**src/rtl/alu_operand_sync_ctrl.sv**
```systemverilog
// Operand-port sequencer for one ALU: config grant, ready/valid sync, drain.
// Define ALU_SYNC_RR_ARB_EN for round-robin config arbitration.
module alu_operand_sync_ctrl #(
   parameter int NUM_PORTS    = 3,
   parameter int WIDTH_LENGTH = 10
) (
   input  logic                    clock,
   input  logic                    reset,
   input  logic [NUM_PORTS-1:0]    I_Port_En,
   input  logic [NUM_PORTS-1:0]    I_Req_Config,
   input  logic [NUM_PORTS-1:0]    I_Config_End,
   input  logic [NUM_PORTS-1:0]    I_Ready,
   input  logic [NUM_PORTS-1:0]    I_Valid,
   input  logic [NUM_PORTS-1:0]    I_Rls,
   input  logic [WIDTH_LENGTH-1:0] I_Length,
   input  logic                    I_Exec_Done,
   output logic [NUM_PORTS-1:0]    O_Grant_Config,
   output logic                    O_Configured,
   output logic                    O_Fire,
   output logic [NUM_PORTS-1:0]    O_Nack,
   output logic                    O_Busy,
   output logic                    O_Done,
   output logic                    O_Error
);

   typedef enum logic [2:0] {
      IDLE,
      CONFIG,
      WAIT_READY,
      STREAM,
      DRAIN,
      FINISH
   } state_t;

   localparam logic [WIDTH_LENGTH-1:0] ONE = WIDTH_LENGTH'(1);

   state_t                  state;
   logic [WIDTH_LENGTH-1:0] count;
   logic [NUM_PORTS-1:0]    req;
   logic [NUM_PORTS-1:0]    pick;
   logic                    found;
   logic                    en_ready;
   logic                    rls_all;
   logic                    all_valid;
   logic                    cfg_end;

   assign req       = I_Req_Config & I_Port_En;
   assign en_ready  = ((I_Ready & I_Port_En) == I_Port_En);
   assign rls_all   = ((I_Rls & I_Port_En) == I_Port_En);
   assign all_valid = &(I_Valid | ~I_Port_En);
   assign cfg_end   = |(I_Config_End & O_Grant_Config);
   assign O_Busy    = (state != IDLE);

`ifdef ALU_SYNC_RR_ARB_EN
   localparam int PW = $clog2(NUM_PORTS);

   logic [PW-1:0] ptr;
   logic [PW-1:0] pick_idx;

   // Search begins one past the last granted port.
   always_comb begin
      int idx;
      pick     = '0;
      pick_idx = ptr;
      found    = 1'b0;
      idx      = 0;
      for (int k = 1; k <= NUM_PORTS; k++) begin
         idx = int'(ptr) + k;
         if (idx >= NUM_PORTS)
            idx = idx - NUM_PORTS;
         if (!found && req[idx]) begin
            found     = 1'b1;
            pick[idx] = 1'b1;
            pick_idx  = PW'(idx);
         end
      end
   end
`else
   always_comb begin
      pick  = '0;
      found = 1'b0;
      for (int i = 0; i < NUM_PORTS; i++) begin
         if (!found && req[i]) begin
            found   = 1'b1;
            pick[i] = 1'b1;
         end
      end
   end
`endif

   always_comb begin
      O_Fire = 1'b0;
      O_Nack = '0;
      case (state)
         WAIT_READY: begin
            if (!en_ready)
               O_Nack = I_Valid & I_Port_En;
         end
         STREAM: begin
            O_Fire = all_valid;
            O_Nack = I_Valid & I_Port_En
                   & {NUM_PORTS{~all_valid}};
         end
         DRAIN: begin
            O_Nack = I_Valid & I_Port_En;
         end
         default: ;
      endcase
   end

   always_ff @(posedge clock) begin
      if (reset) begin
         state          <= IDLE;
         count          <= '0;
         O_Grant_Config <= '0;
         O_Configured   <= 1'b0;
         O_Done         <= 1'b0;
         O_Error        <= 1'b0;
`ifdef ALU_SYNC_RR_ARB_EN
         ptr            <= '0;
`endif
      end else begin
         O_Done  <= 1'b0;
         O_Error <= 1'b0;
         case (state)
            IDLE: begin
               if (found) begin
                  O_Grant_Config <= pick;
                  state          <= CONFIG;
`ifdef ALU_SYNC_RR_ARB_EN
                  ptr            <= pick_idx;
`endif
               end else if (O_Configured) begin
                  state <= WAIT_READY;
               end
            end
            CONFIG: begin
               if (cfg_end) begin
                  O_Configured   <= 1'b1;
                  O_Grant_Config <= '0;
                  state          <= WAIT_READY;
               end
            end
            WAIT_READY: begin
               // Empty mask aborts; config dropped to avoid re-entry loop.
               if (I_Port_En == '0) begin
                  O_Error      <= 1'b1;
                  O_Configured <= 1'b0;
                  state        <= IDLE;
               end else if (en_ready) begin
                  count <= I_Length;
                  state <= STREAM;
               end
            end
            STREAM: begin
               if (all_valid) begin
                  if (count == '0 || rls_all)
                     state <= DRAIN;
                  else
                     count <= count - ONE;
               end
            end
            DRAIN: begin
               if (I_Exec_Done) begin
                  O_Done <= 1'b1;
                  state  <= FINISH;
               end
            end
            FINISH: begin
               O_Configured <= 1'b0;
               state        <= IDLE;
            end
            default: state <= IDLE;
         endcase
      end
   end

endmodule

```
**config.mk**
```make
export PLATFORM = asap7
export DESIGN_NAME = alu_operand_sync_ctrl
export DESIGN_NICKNAME = d
export VERILOG_FILES = /design/src/rtl/alu_operand_sync_ctrl.sv
export SDC_FILE = /design/constraint.sdc
export NUM_CORES = 1
export LEC_CHECK = 0
export BUFFER_PORTS_ARGS = -buffer_cell BUFx4_ASAP7_75t_R
export CAP_MARGIN = 20
export CORE_UTILIZATION = 45
export CORNER = TC
export CTS_CLUSTER_DIAMETER = 8
export DETAILED_ROUTE_END_ITERATION = 6
export HOLD_SLACK_MARGIN = 6.0
export PLACE_DENSITY = 0.67
export SETUP_SLACK_MARGIN = 5.0
export SLEW_MARGIN = 20
export SYNTH_ARGS = -nofsm -noshare
export SYNTH_HDL_FRONTEND = slang
export SYNTH_SLANG_ARGS = --single-unit
export TNS_END_PERCENT = 1
```
**constraint.sdc**
```tcl
# times in ps, capacitances in fF
create_clock -name clock -period 735 [get_ports clock]
set_input_delay 220.5 -clock clock [delete_from_list [all_inputs] [get_ports clock]]
set_output_delay 220.5 -clock clock [all_outputs]
set_load 2 [all_outputs]
```
# Yosys cells after proc, flatten, opt, wreduce, memory -nomap -nowiden
# Index checks and enable logic that the tools add are counted.
[classes]
n_mux = 30
n_bitwise = 11
n_eq_ne = 18
reduce_logical = 20
n_addsub = 1
[ops]
columns = ["op", "n"]
rows = [
  ["$mux 10", 4],
  ["$mux 3", 11],
  ["$pmux 10 s2", 1],
  ["$and 3x3->3", 6],
  ["$ne 2x2->1 const B", 9],
  ["$pmux 3 s5", 1],
  ["$logic_not 10->1", 1],
  ["$mux 1", 10],
  ["$sub 10x1->10 const B", 1],
  ["$pmux 3 s3", 1],
  ["$reduce_and 3->1", 3],
  ["$eq 3x2->1 const B", 2],
  ["$eq 3x3->1", 2],
  ["$eq 3x3->1 const B", 2],
  ["$logic_not 3->1", 2],
  ["$ne 3x3->1 const B", 2],
  ["$pmux 3 s2", 1],
  ["$reduce_and 6->1", 1],
  ["$reduce_bool 3->1", 2],
  ["$reduce_and 5->1", 1],
  ["$reduce_bool 2->1", 2],
  ["$reduce_or 2->1", 2],
  ["$eq 3x1->1 const B", 1],
  ["$not 1->1", 3],
  ["7 further kinds", 9],
]
[totals]
ff_bits = 19
input_bits = 31

# Depth between registers and ports, before layout
# Gate-level depths: netlist of run 1.
[logic_depth]
ltp_word = 10
mapped_depth = 7

# Worst setup path after synthesis of run 1
# OpenSTA, ideal clock, no wires.
[synth_path]
path_type = "in2out"
start = "input port I_Port_En[2]"
end = "output port O_Nack[0]"
t_arrival_ps = 396.8
path_buffers = 2
path_stages = 6
setup_slack_ps = 117.7
t_required_ps = 514.5
cell_sequence = "BUFx4f AO222x2 AO22x1 BUFx3 OR2x2 AND3x1"
[synth_between]
elab_chain_len = 6
[synth_rtl]
columns = ["item", "line", "text"]
rows = [
  ["start: declaration", "9", "input logic [NUM_PORTS-1:0] I_Port_En,"],
  ["$not 3->3", "50", "assign all_valid = &(I_Valid | ~I_Port_En);"],
  ["$or 3x3->3", "50", ""],
  ["$reduce_and 3->1", "50", ""],
  ["$not 1->1", "102", "& {NUM_PORTS{~all_valid}};"],
  ["$and 3x3->3", "102", ""],
  ["$pmux 3 s3 *", "94", "case (state)"],
  ["end: declaration", "20", "output logic [NUM_PORTS-1:0] O_Nack,"],
]
# Every way passes the cells marked *; elsewhere a longest branch is shown, timed or not.

# Worst setup path after layout of run 1
[layout_path]
start = "input port I_Port_En[1]"
end = "output port O_Nack[0]"
# Same word-level chain as after synthesis.

==> results of run 1 <==
[cells in the final DEF (no fill, tap or decap), types with 3 or more instances in the layout]
cell and instances:
AO222x2 5, NOR2x1 17, BUFx2 4, AND3x1 16, INVx1 24, OR4x1 3
AO32x1 8, AND2x2 4, AOI21x1 5, DFFHQNx1 19, OR3x1 15, AND4x1 5
AO21x1 7, BUFx4 41, NAND2x1 7, OA21x2 9, OR2x2 6, AND5x1 4
[cell families (layout without fill, tap and decap cells)]
| group | count (synthesis) | after routing | share of synthesized area, % |
|---|---|---|---|
| AOI/OAI and AO/OA | 48 | 48 | 27.7 |
| xor gates and xnor gates | 1 | 1 | 0.720 |
| buffers and inverters | 39 | 69 | 11.5 |
| DFF | 19 | 19 | 24.9 |
| and+or+nand+nor | 83 | 83 | 35.2 |
[how the worst max path moves through the flow]
stage                       from        end  slack, ps  depth (start not counted)
detailed placement  I_Port_En[1]  O_Nack[0]         74                          6
floorplan           I_Port_En[2]  O_Nack[0]        118                          6
CTS                 I_Port_En[1]  O_Nack[0]         73                          6
global route        I_Port_En[1]  O_Nack[0]         66                          6
finish              I_Port_En[1]  O_Nack[0]         72                          6
global placement    I_Port_En[1]  O_Nack[1]         77                          6
[critical path: stages]
cell     delay, ps
BUFx4           30
AO222x2         51
AO22x1          57
OR2x2           38
AND3x1          19
BUFx4           26
[metal layers]
layer  vias up  GRT usage (%)
M2        1024           17.4
M4          24           2.92
M1         754              -
M3         117           15.0
M7           -              0
M6           0              0
M5           0           2.67
[power by group through the flow]
stage | registers (mW) | clock network, mW | logic, mW
2_1_floorplan | 0.0503 | 0 | 0.116
5_1_grt | 0.0562 | 0.0164 | 0.125
4_1_cts | 0.0553 | 0.0158 | 0.119
6_report | 0.0555 | 0.0156 | 0.120
3_3_place_gp | 0.0569 | 0 | 0.119
3_5_place_dp | 0.0567 | 0 | 0.119
[registers in the layout, summed over array words and instances (netlist names)]
name            count
O_Done              1
state               3
O_Grant_Config      3
O_Error             1
O_Configured        1
count              10
[area by class of cell]
class / count / area (um^2)
multi-input combinational: 132 / 14.2
tap: 50 / 1.46
sequential: 19 / 5.54
clock buffer: 4 / 0.292
fill: 270 / 20.3
timing repair buffer: 41 / 4.18
inverter: 24 / 1.05
==> results by group, run 1 <==
Power
  • P_leak: 23.2 nW
  • Sw power: 0.0820 mW
  • Sw frac: 42.9%
  • Gate power share: 62.8%
  • Clock Power Share: 8.2%
  • Maximum resistive drop on vdd: 1.40 mV
  • Sequential power share: 29.0%
  • Internal cell power: 0.109 mW
  • Power per Cell Area: 7170 nW/um^2
  • Power, Total: 0.191 mW

Critical path
  • FF-to-FF setup slack: 352 ps
  • R2R depth: 5
  • Origin of the critical flop-to-flop path: state[2]
  • Startpoint Class: input pin
  • Crit end category: output port
  • R2r endpoint: count[2]
  • Required @ worst endpoint: 515 ps
  • Worst Path Max Fanout: 12
  • CP Class: in -> out
  • Critical path arrival: 443 ps

Clocking
  • Worst-Skew Late Latency: 48 ps
  • Cts bufs inserted: 3
  • Hold-fix buffers at CTS: 0
  • CTS sink count: 19
  • Clock root cell: BUFx2
  • Post-CTS Setup Repair Bufs: 0
  • CTS tree: built
  • H-tree depth: 1
  • Clock tree buffer depth: 2
  • Clock-pin slew on the worst setup and hold paths: 33 ps
  • Gates resized, CTS repair: 0

Routing
  • DR vias/cell: 7.11
  • TritonRoute pass-1 iters: 4
  • Remaining DRCs: 0
  • Via count: 1919
  • WL final: 489 um
  • M4 Wirelength: 41 um
  • M2 Wirelength: 195 um
  • Initial drt markers: 31
  • Drt wl/cell: 1.81 um
  • Post-DRT Antenna Nets: 0
  • DR WL M3: 231 um
  • Top Layer Used: M5

Global route
  • GRT Util Overall: 7.80%
  • Grt ovf: 0
  • Vias in the first global route: 1772
  • First-pass GRT wire length: 802 um
  • Largest net degree at the start of global routing: 22

Timing
  • RSZ-0062 raised after global routing: false
  • Final worst slack: 71.8 ps
  • Final setup TNS: 0 ps
  • Worst slew pin tran: 183 ps
  • Max-slew violations: 0
  • Min Tclk post-route: 663 ps
  • Max-slew headroom: 42.8%
  • Setup Skew: 4.29 ps
  • Final setup vio count: 0
  • Final hold slack: 75.0 ps
  • Final worst path period share: 90.2%
  • Fmax: 1.51 GHz
  • Fin. Hold Viols: 0

Hold path
  • HP Class: reg -> reg
  • Hold Path Depth: 2
  • Hold path endpoint: count[9]
  • HP Start: count[9]

Synth
  • Most instantiated cells after synthesis: INVx1, DFFHQNx1, NOR2x1
  • Syn nets: 221
  • Syn Std Cell Area: 22.3 um^2
  • Largest cells by area after synthesis: DFFHQNx1, NOR2x1, AND3x1
  • Post-synthesis sequential area ratio: 24.9%
  • Yosys cell types: 35
  • Yosys top cell area share: 24.9%
  • Cell taking the most area after synthesis: DFFHQNx1
  • Mapped Cells: 190
  • Ys flop type: DFFHQNx1
  • Synthesis Warnings: 1
  • Fraction of registers with async set/reset: 0%
  • Seq cells post-synth: 19
  • Syn_area_per_cell: 0.117 um^2
  • Most common cell in the netlist: INVx1

Finish
  • # diodes: 0
  • # nets final: 252
  • Final non-filler cell total: 270
  • Final core utilization: 56.7%
  • Fraction of layout cells with a size suffix above 1: 35.9%
  • P&R area growth vs syn: 19.8%
  • Post-Layout Inst Area: 26.7 um^2

Floorplan
  • Row count: 25
  • Initial core utilization: 47.4%
  • Num ports: 42
  • Die X: 9.03 um
  • Die extent in y: 9.03 um
  • Core Region: 47.0 um^2
  • Die area: 81.6 um^2

Placement
  • Port Buffers: 41
  • Placed cell area: 26.4 um^2
  • Pre-CTS WS: 73.6 ps
  • Hpwl dp: 381 um
  • Placed insts: 266
  • GPL Wtd Cong: 0.542

Outcome
  • Status: finished, final reports clean

Flow run
  • Total of max-cap violations: 0
(Power assumes the default switching activity.)
==> run 2: changes to the inputs <==
--- a/config.mk
+++ b/config.mk
@@ -7,6 +7,7 @@
 export LEC_CHECK = 0
 export BUFFER_PORTS_ARGS = -buffer_cell BUFx4_ASAP7_75t_R
 export CAP_MARGIN = 20
+export CORE_ASPECT_RATIO = 1.1
 export CORE_UTILIZATION = 45
 export CORNER = TC
 export CTS_CLUSTER_DIAMETER = 8
==> results by group, run 2 (synthesis gave the netlist of run 1 again) <==
Floorplan
  • Die X: 8.71 um (was 9.03 um)
  • Initial core utilization: 46.0% (was 47.4%)
  • Die area: 81.6 um^2 (about the same)
  • Die extent in y: 9.38 um (was 9.03 um)
  • Row count: 27 (was 25)
  • Num ports: 42 (unchanged)
  • Core Region: 48.4 um^2 (was 47.0 um^2)

Hold path
  • Hold Path Depth: 2 (unchanged)
  • Hold path endpoint: count[6] (was count[9])
  • HP Class: reg -> reg (unchanged)
  • HP Start: count[6] (was count[9])

Placement
  • Hpwl dp: 370 um (was 381 um)
  • Pre-CTS WS: 72.9 ps (was 73.6 ps)
  • Placed cell area: 26.5 um^2 (was 26.4 um^2)
  • Placed insts: 270 (was 266)
  • Port Buffers: 41 (unchanged)
  • GPL Wtd Cong: 0.506 (was 0.542)

Timing
  • Min Tclk post-route: 665 ps (was 663 ps)
  • RSZ-0062 raised after global routing: false (unchanged)
  • Final worst path period share: 90.5% (was 90.2%)
  • Final hold slack: 74.6 ps (was 75.0 ps)
  • Fmax: 1.50 GHz (was 1.51 GHz)
  • Final setup TNS: 0 ps (unchanged)
  • Final setup vio count: 0 (unchanged)
  • Worst slew pin tran: 180 ps (was 183 ps)
  • Max-slew headroom: 43.8% (was 42.8%)
  • Max-slew violations: 0 (unchanged)
  • Fin. Hold Viols: 0 (unchanged)
  • Final worst slack: 69.8 ps (was 71.8 ps)
  • Setup Skew: 3.33 ps (was 4.29 ps)

Global route
  • Grt ovf: 0 (unchanged)
  • First-pass GRT wire length: 812 um (was 802 um)
  • Largest net degree at the start of global routing: 22 (unchanged)
  • Vias in the first global route: 1810 (was 1772)
  • GRT Util Overall: 7.58% (was 7.80%)

Finish
  • Fraction of layout cells with a size suffix above 1: 35.9% (unchanged)
  • Number of flip-flops in the largest register: 10 (unchanged)
  • Post-Layout Inst Area: 26.8 um^2 (was 26.7 um^2)
  • Most frequent cells in the layout: BUFx4, INVx1, DFFHQNx1, NOR2x1, AND3x1 (unchanged)
  • # diodes: 0 (unchanged)
  • Biggest register: count (unchanged)
  • Final non-filler cell total: 274 (was 270)
  • Commonest non-fill, non-tap cell in the layout: BUFx4 (unchanged)
  • P&R area growth vs syn: 20.4% (was 19.8%)
  • # nets final: 252 (unchanged)
  • Largest registers: count x10, O_Grant_Config x3, state x3 (unchanged)
  • Final core utilization: 55.3% (was 56.7%)

Routing
  • Via count: 1892 (was 1919)
  • M4 Wirelength: 48 um (was 41 um)
  • DR WL M3: 221 um (was 231 um)
  • Remaining DRCs: 0 (unchanged)
  • M2 Wirelength: 193 um (was 195 um)
  • Post-DRT Antenna Nets: 0 (unchanged)
  • TritonRoute pass-1 iters: 3 (was 4)
  • Drt wl/cell: 1.77 um (was 1.81 um)
  • Initial drt markers: 41 (was 31)
  • WL final: 484 um (was 489 um)
  • DR vias/cell: 6.91 (was 7.11)

Clocking
  • H-tree depth: 1 (unchanged)
  • Clock root cell: BUFx2 (unchanged)
  • Post-CTS Setup Repair Bufs: 0 (unchanged)
  • Cts bufs inserted: 3 (unchanged)
  • CTS sink count: 19 (unchanged)
  • Hold-fix buffers at CTS: 0 (unchanged)
  • Gates resized, CTS repair: 0 (unchanged)
  • Clock tree buffer depth: 2 (unchanged)
  • Worst-Skew Late Latency: 47 ps (was 48 ps)
  • CTS tree: built (unchanged)
  • Clock-pin slew on the worst setup and hold paths: 35 ps (was 33 ps)

Critical path
  • Crit end category: output port (unchanged)
  • Startpoint Class: input pin (unchanged)
  • Buffers and inverters on the worst path: 2 (unchanged)
  • Crit path max-delay family: compound AO/OA/AOI/OAI gates (unchanged)
  • FF-to-FF setup slack: 352 ps (about the same)
  • R2R depth: 5 (unchanged)
  • Origin of the critical flop-to-flop path: state[2] (unchanged)
  • CP cell instances: BUFx4, AO222x2, AO22x1, OR2x2, AND3x1, BUFx4 (unchanged)
  • Required @ worst endpoint: 515 ps (about the same)
  • Worst Path Max Fanout: 12 (unchanged)
  • R2r endpoint: count[2] (unchanged)
  • Most used cell, CP: BUFx4 (unchanged)
  • Critical path arrival: 445 ps (was 443 ps)
  • CP peak stage delay: 57 ps (about the same)
  • Crit path max-delay cell type: AO22x1 (unchanged)
  • CP Class: in -> out (unchanged)

Power
  • Gate power share: 62.6% (was 62.8%)
  • Sw power: 0.0810 mW (was 0.0820 mW)
  • Power, Total: 0.190 mW (was 0.191 mW)
  • P_leak: 23.2 nW (unchanged)
  • Maximum resistive drop on vdd: 1.24 mV (was 1.40 mV)
  • Internal cell power: 0.109 mW (about the same)
  • Sw frac: 42.6% (was 42.9%)
  • Sequential power share: 29.2% (was 29.0%)
  • Clock Power Share: 8.3% (was 8.2%)
  • Power per Cell Area: 7100 nW/um^2 (was 7170 nW/um^2)

Flow run
  • Total of max-cap violations: 0 (unchanged)

Outcome
  • Status: finished, final reports clean (unchanged)
run 2: worst register-to-register path, stage by stage, from the launching register on:
cell,delay (ps)
DFFHQNx1,96
INVx1,38
OR3x1,98
OA33x2,78
OR4x1,46
NAND2x1,15
run 2: per-layer routing:
metal,share of wire [%],global-route usage (%),vias to the layer above
M7,0,0,-
M6,0,0,0
M5,4.5,3.28,0
M4,9.9,2.06,23
M3,46,14.0,132
M2,40,17.7,983
M1,-,-,754
run 2: area by class of cell:
| type | count | area [um^2] |
|---|---|---|
| clock buffer | 4 | 0.292 |
| timing repair buffer | 41 | 4.18 |
| inverter | 24 | 1.05 |
| sequential | 19 | 5.54 |
| tap | 54 | 1.57 |
| fill | 280 | 21.6 |
| multi-input combinational | 132 | 14.2 |
run 2: how the worst max path moves through the flow:
stage,from,end,cells after the start
2_1_floorplan,I_Port_En[2],O_Nack[0],6
3_3_place_gp,I_Port_En[1],O_Nack[1],6
3_5_place_dp,I_Port_En[1],O_Nack[2],6
4_1_cts,I_Port_En[1],O_Nack[2],6
5_1_grt,I_Port_En[1],O_Nack[2],6
6_report,I_Port_En[1],O_Nack[2],6
run 2: power groups by stage:
stage | clock, mW | combinational, mW | sequential [mW]
after global placement | 0 | 0.118 | 0.0567
final | 0.0157 | 0.119 | 0.0555
after floorplan | 0 | 0.116 | 0.0503
after global routing | 0.0167 | 0.124 | 0.0562
after CTS | 0.0159 | 0.119 | 0.0553
after detailed placement | 0 | 0.118 | 0.0569
==> run 3: changes to the inputs <==
--- a/config.mk
+++ b/config.mk
@@ -8,12 +8,12 @@
 export BUFFER_PORTS_ARGS = -buffer_cell BUFx4_ASAP7_75t_R
 export CAP_MARGIN = 20
 export CORE_ASPECT_RATIO = 1.1
-export CORE_UTILIZATION = 45
+export CORE_UTILIZATION = 52
 export CORNER = TC
 export CTS_CLUSTER_DIAMETER = 8
 export DETAILED_ROUTE_END_ITERATION = 6
 export HOLD_SLACK_MARGIN = 6.0
-export PLACE_DENSITY = 0.67
+export PLACE_DENSITY = 0.76
 export SETUP_SLACK_MARGIN = 5.0
 export SLEW_MARGIN = 20
 export SYNTH_ARGS = -nofsm -noshare
==> results by group, run 3 (synthesis gave the netlist of run 1 again) <==
Critical path
  • Origin of the critical flop-to-flop path: state[2] (unchanged)
  • Startpoint Class: input pin (unchanged)
  • CP peak stage delay: 56 ps (was 57 ps)
  • Buffers and inverters on the worst path: 2 (unchanged)
  • CP cell instances: BUFx4, AO222x2, AO22x1, OR2x2, AND3x1, BUFx4 (unchanged)
  • Worst Path Max Fanout: 12 (unchanged)
  • R2r endpoint: count[2] (unchanged)
  • Critical path arrival: 443 ps (was 445 ps)
  • Crit path max-delay cell type: AO22x1 (unchanged)
  • Crit path max-delay family: compound AO/OA/AOI/OAI gates (unchanged)
  • CP Class: in -> out (unchanged)
  • R2R depth: 5 (unchanged)
  • Most used cell, CP: BUFx4 (unchanged)
  • FF-to-FF setup slack: 350 ps (was 352 ps)
  • Required @ worst endpoint: 515 ps (about the same)
  • Crit end category: output port (unchanged)

Clocking
  • CTS tree: built (unchanged)
  • Clock root cell: BUFx2 (unchanged)
  • Clock tree buffer depth: 2 (unchanged)
  • Cts bufs inserted: 3 (unchanged)
  • Hold-fix buffers at CTS: 0 (unchanged)
  • Gates resized, CTS repair: 0 (unchanged)
  • Worst-Skew Late Latency: 46 ps (was 47 ps)
  • H-tree depth: 1 (unchanged)
  • Clock-pin slew on the worst setup and hold paths: 32 ps (was 35 ps)
  • Post-CTS Setup Repair Bufs: 0 (unchanged)
  • CTS sink count: 19 (unchanged)

Timing
  • Max-slew headroom: 43.9% (was 43.8%)
  • Max-slew violations: 0 (unchanged)
  • Final hold slack: 75.8 ps (was 74.6 ps)
  • Final setup TNS: 0 ps (unchanged)
  • Final setup vio count: 0 (unchanged)
  • Final worst path period share: 90.2% (was 90.5%)
  • Min Tclk post-route: 663 ps (was 665 ps)
  • Fin. Hold Viols: 0 (unchanged)
  • RSZ-0062 raised after global routing: false (unchanged)
  • Final worst slack: 71.8 ps (was 69.8 ps)
  • Worst slew pin tran: 180 ps (about the same)
  • Fmax: 1.51 GHz (was 1.50 GHz)
  • Setup Skew: 4.21 ps (was 3.33 ps)

Finish
  • Number of flip-flops in the largest register: 10 (unchanged)
  • Most frequent cells in the layout: BUFx4, INVx1, DFFHQNx1, NOR2x1, AND3x1 (unchanged)
  • Largest registers: count x10, O_Grant_Config x3, state x3 (unchanged)
  • Filler Cell Count: 249 (was 280)
  • # nets final: 252 (unchanged)
  • Area of the multi-input gates: 14.2 um^2 (unchanged)
  • Commonest non-fill, non-tap cell in the layout: BUFx4 (unchanged)
  • Final core utilization: 63.7% (was 55.3%)
  • Storage element area: 5.54 um^2 (unchanged)
  • P&R area growth vs syn: 19.8% (was 20.4%)
  • # diodes: 0 (unchanged)
  • Biggest register: count (unchanged)
  • Fraction of layout cells with a size suffix above 1: 35.9% (unchanged)

Placement
  • GPL Wtd Cong: 0.535 (was 0.506)
  • Hpwl dp: 391 um (was 370 um)
  • Port Buffers: 41 (unchanged)
  • Pre-CTS WS: 74.2 ps (was 72.9 ps)

Global route
  • Top Usage Layer GRT: M3 (was M2)
  • Largest net degree at the start of global routing: 22 (unchanged)
  • M2 GRT Util: 17.6% (was 17.7%)
  • Grt ovf: 0 (unchanged)
  • First-pass GRT wire length: 815 um (was 812 um)
  • GRT Util Overall: 8.73% (was 7.58%)
  • Vias in the first global route: 1878 (was 1810)
  • M3 usage: 18.4% (was 14.0%)
  • M4 usage: 3.19% (was 2.06%)

Power
  • Power per Cell Area: 7150 nW/um^2 (was 7100 nW/um^2)
  • P_leak: 23.2 nW (unchanged)
  • Maximum resistive drop on vdd: 1.39 mV (was 1.24 mV)
  • Power, Total: 0.191 mW (was 0.190 mW)

Routing
  • Via count: 1921 (was 1892)
  • Initial drt markers: 108 (was 41)
  • Drt wl/cell: 1.84 um (was 1.77 um)
  • M4 Wirelength: 51 um (was 48 um)
  • M2 Wirelength: 171 um (was 193 um)
  • Post-DRT Antenna Nets: 0 (unchanged)
  • DR WL M3: 252 um (was 221 um)
  • DR vias/cell: 7.11 (was 6.91)
  • WL final: 496 um (was 484 um)
  • TritonRoute pass-1 iters: 3 (unchanged)
  • Remaining DRCs: 0 (unchanged)

Hold path
  • HP Start: count[6] (unchanged)
  • HP Class: reg -> reg (unchanged)
  • Hold Path Depth: 2 (unchanged)
  • Hold path endpoint: count[6] (unchanged)

Outcome
  • Status: finished, final reports clean (unchanged)

Floorplan
  • Die area: 73.0 um^2 (was 81.6 um^2)
  • Row count: 25 (was 27)
  • Initial core utilization: 53.1% (was 46.0%)
  • Core Region: 41.9 um^2 (was 48.4 um^2)
  • Die extent in y: 8.86 um (was 9.38 um)
  • Die X: 8.24 um (was 8.71 um)
  • Num ports: 42 (unchanged)

Flow run
  • Total of max-cap violations: 0 (unchanged)
## run 3: cell counts in the layout (fill, tap and decap cells not counted)
Identical to the previous run, type by type.
## run 3: power by group
group	switching (mW)	internal [mW]	leakage (nW)	total [mW]
sequential	0.0120	0.0436	4.21	0.0556
clock	0.00947	0.00557	0.273	0.0150
combinational	0.0600	0.0601	18.8	0.120
## run 3: worst min-delay path, delay by kind of cell, from the launching register on
family	cells	cell delay, ps
flip-flops	1	60
AND/OR/NAND/NOR	1	14
AO/OA/AOI/OAI	1	20
## run 3: worst max path at each step
| stage | to | slack (ps) | depth (start not counted) | startpoint |
|---|---|---|---|---|
| 6_report | O_Nack[2] | 72 | 6 | I_Port_En[1] |
| 5_1_grt | O_Nack[2] | 68 | 6 | I_Port_En[1] |
| 4_1_cts | O_Nack[2] | 73 | 6 | I_Port_En[1] |
| 3_5_place_dp | O_Nack[2] | 74 | 6 | I_Port_En[1] |
| 3_3_place_gp | O_Nack[1] | 77 | 6 | I_Port_En[1] |
| 2_1_floorplan | O_Nack[0] | 118 | 6 | I_Port_En[2] |
## run 3: metrics by stage
step,std cells,area (um^2)
floorplan,190,22.3
detailed placement,266,26.4
global placement,266,26.4
CTS,270,26.7
finish,270,26.7
global route,270,26.7
## run 3: cell type report
cell class,count,share of cell area [%]
tap,50,5.46
timing repair buffer,41,15.7
inverter,24,3.93
multi-input combinational,132,53.1
clock buffer,4,1.09
sequential,19,20.8
## run 3: per-layer routing
layer,share of wire [%],up-vias
M7,0,-
M6,0,0
M5,4.2,0
M4,10,22
M3,51,137
M2,34,1008
M1,-,754
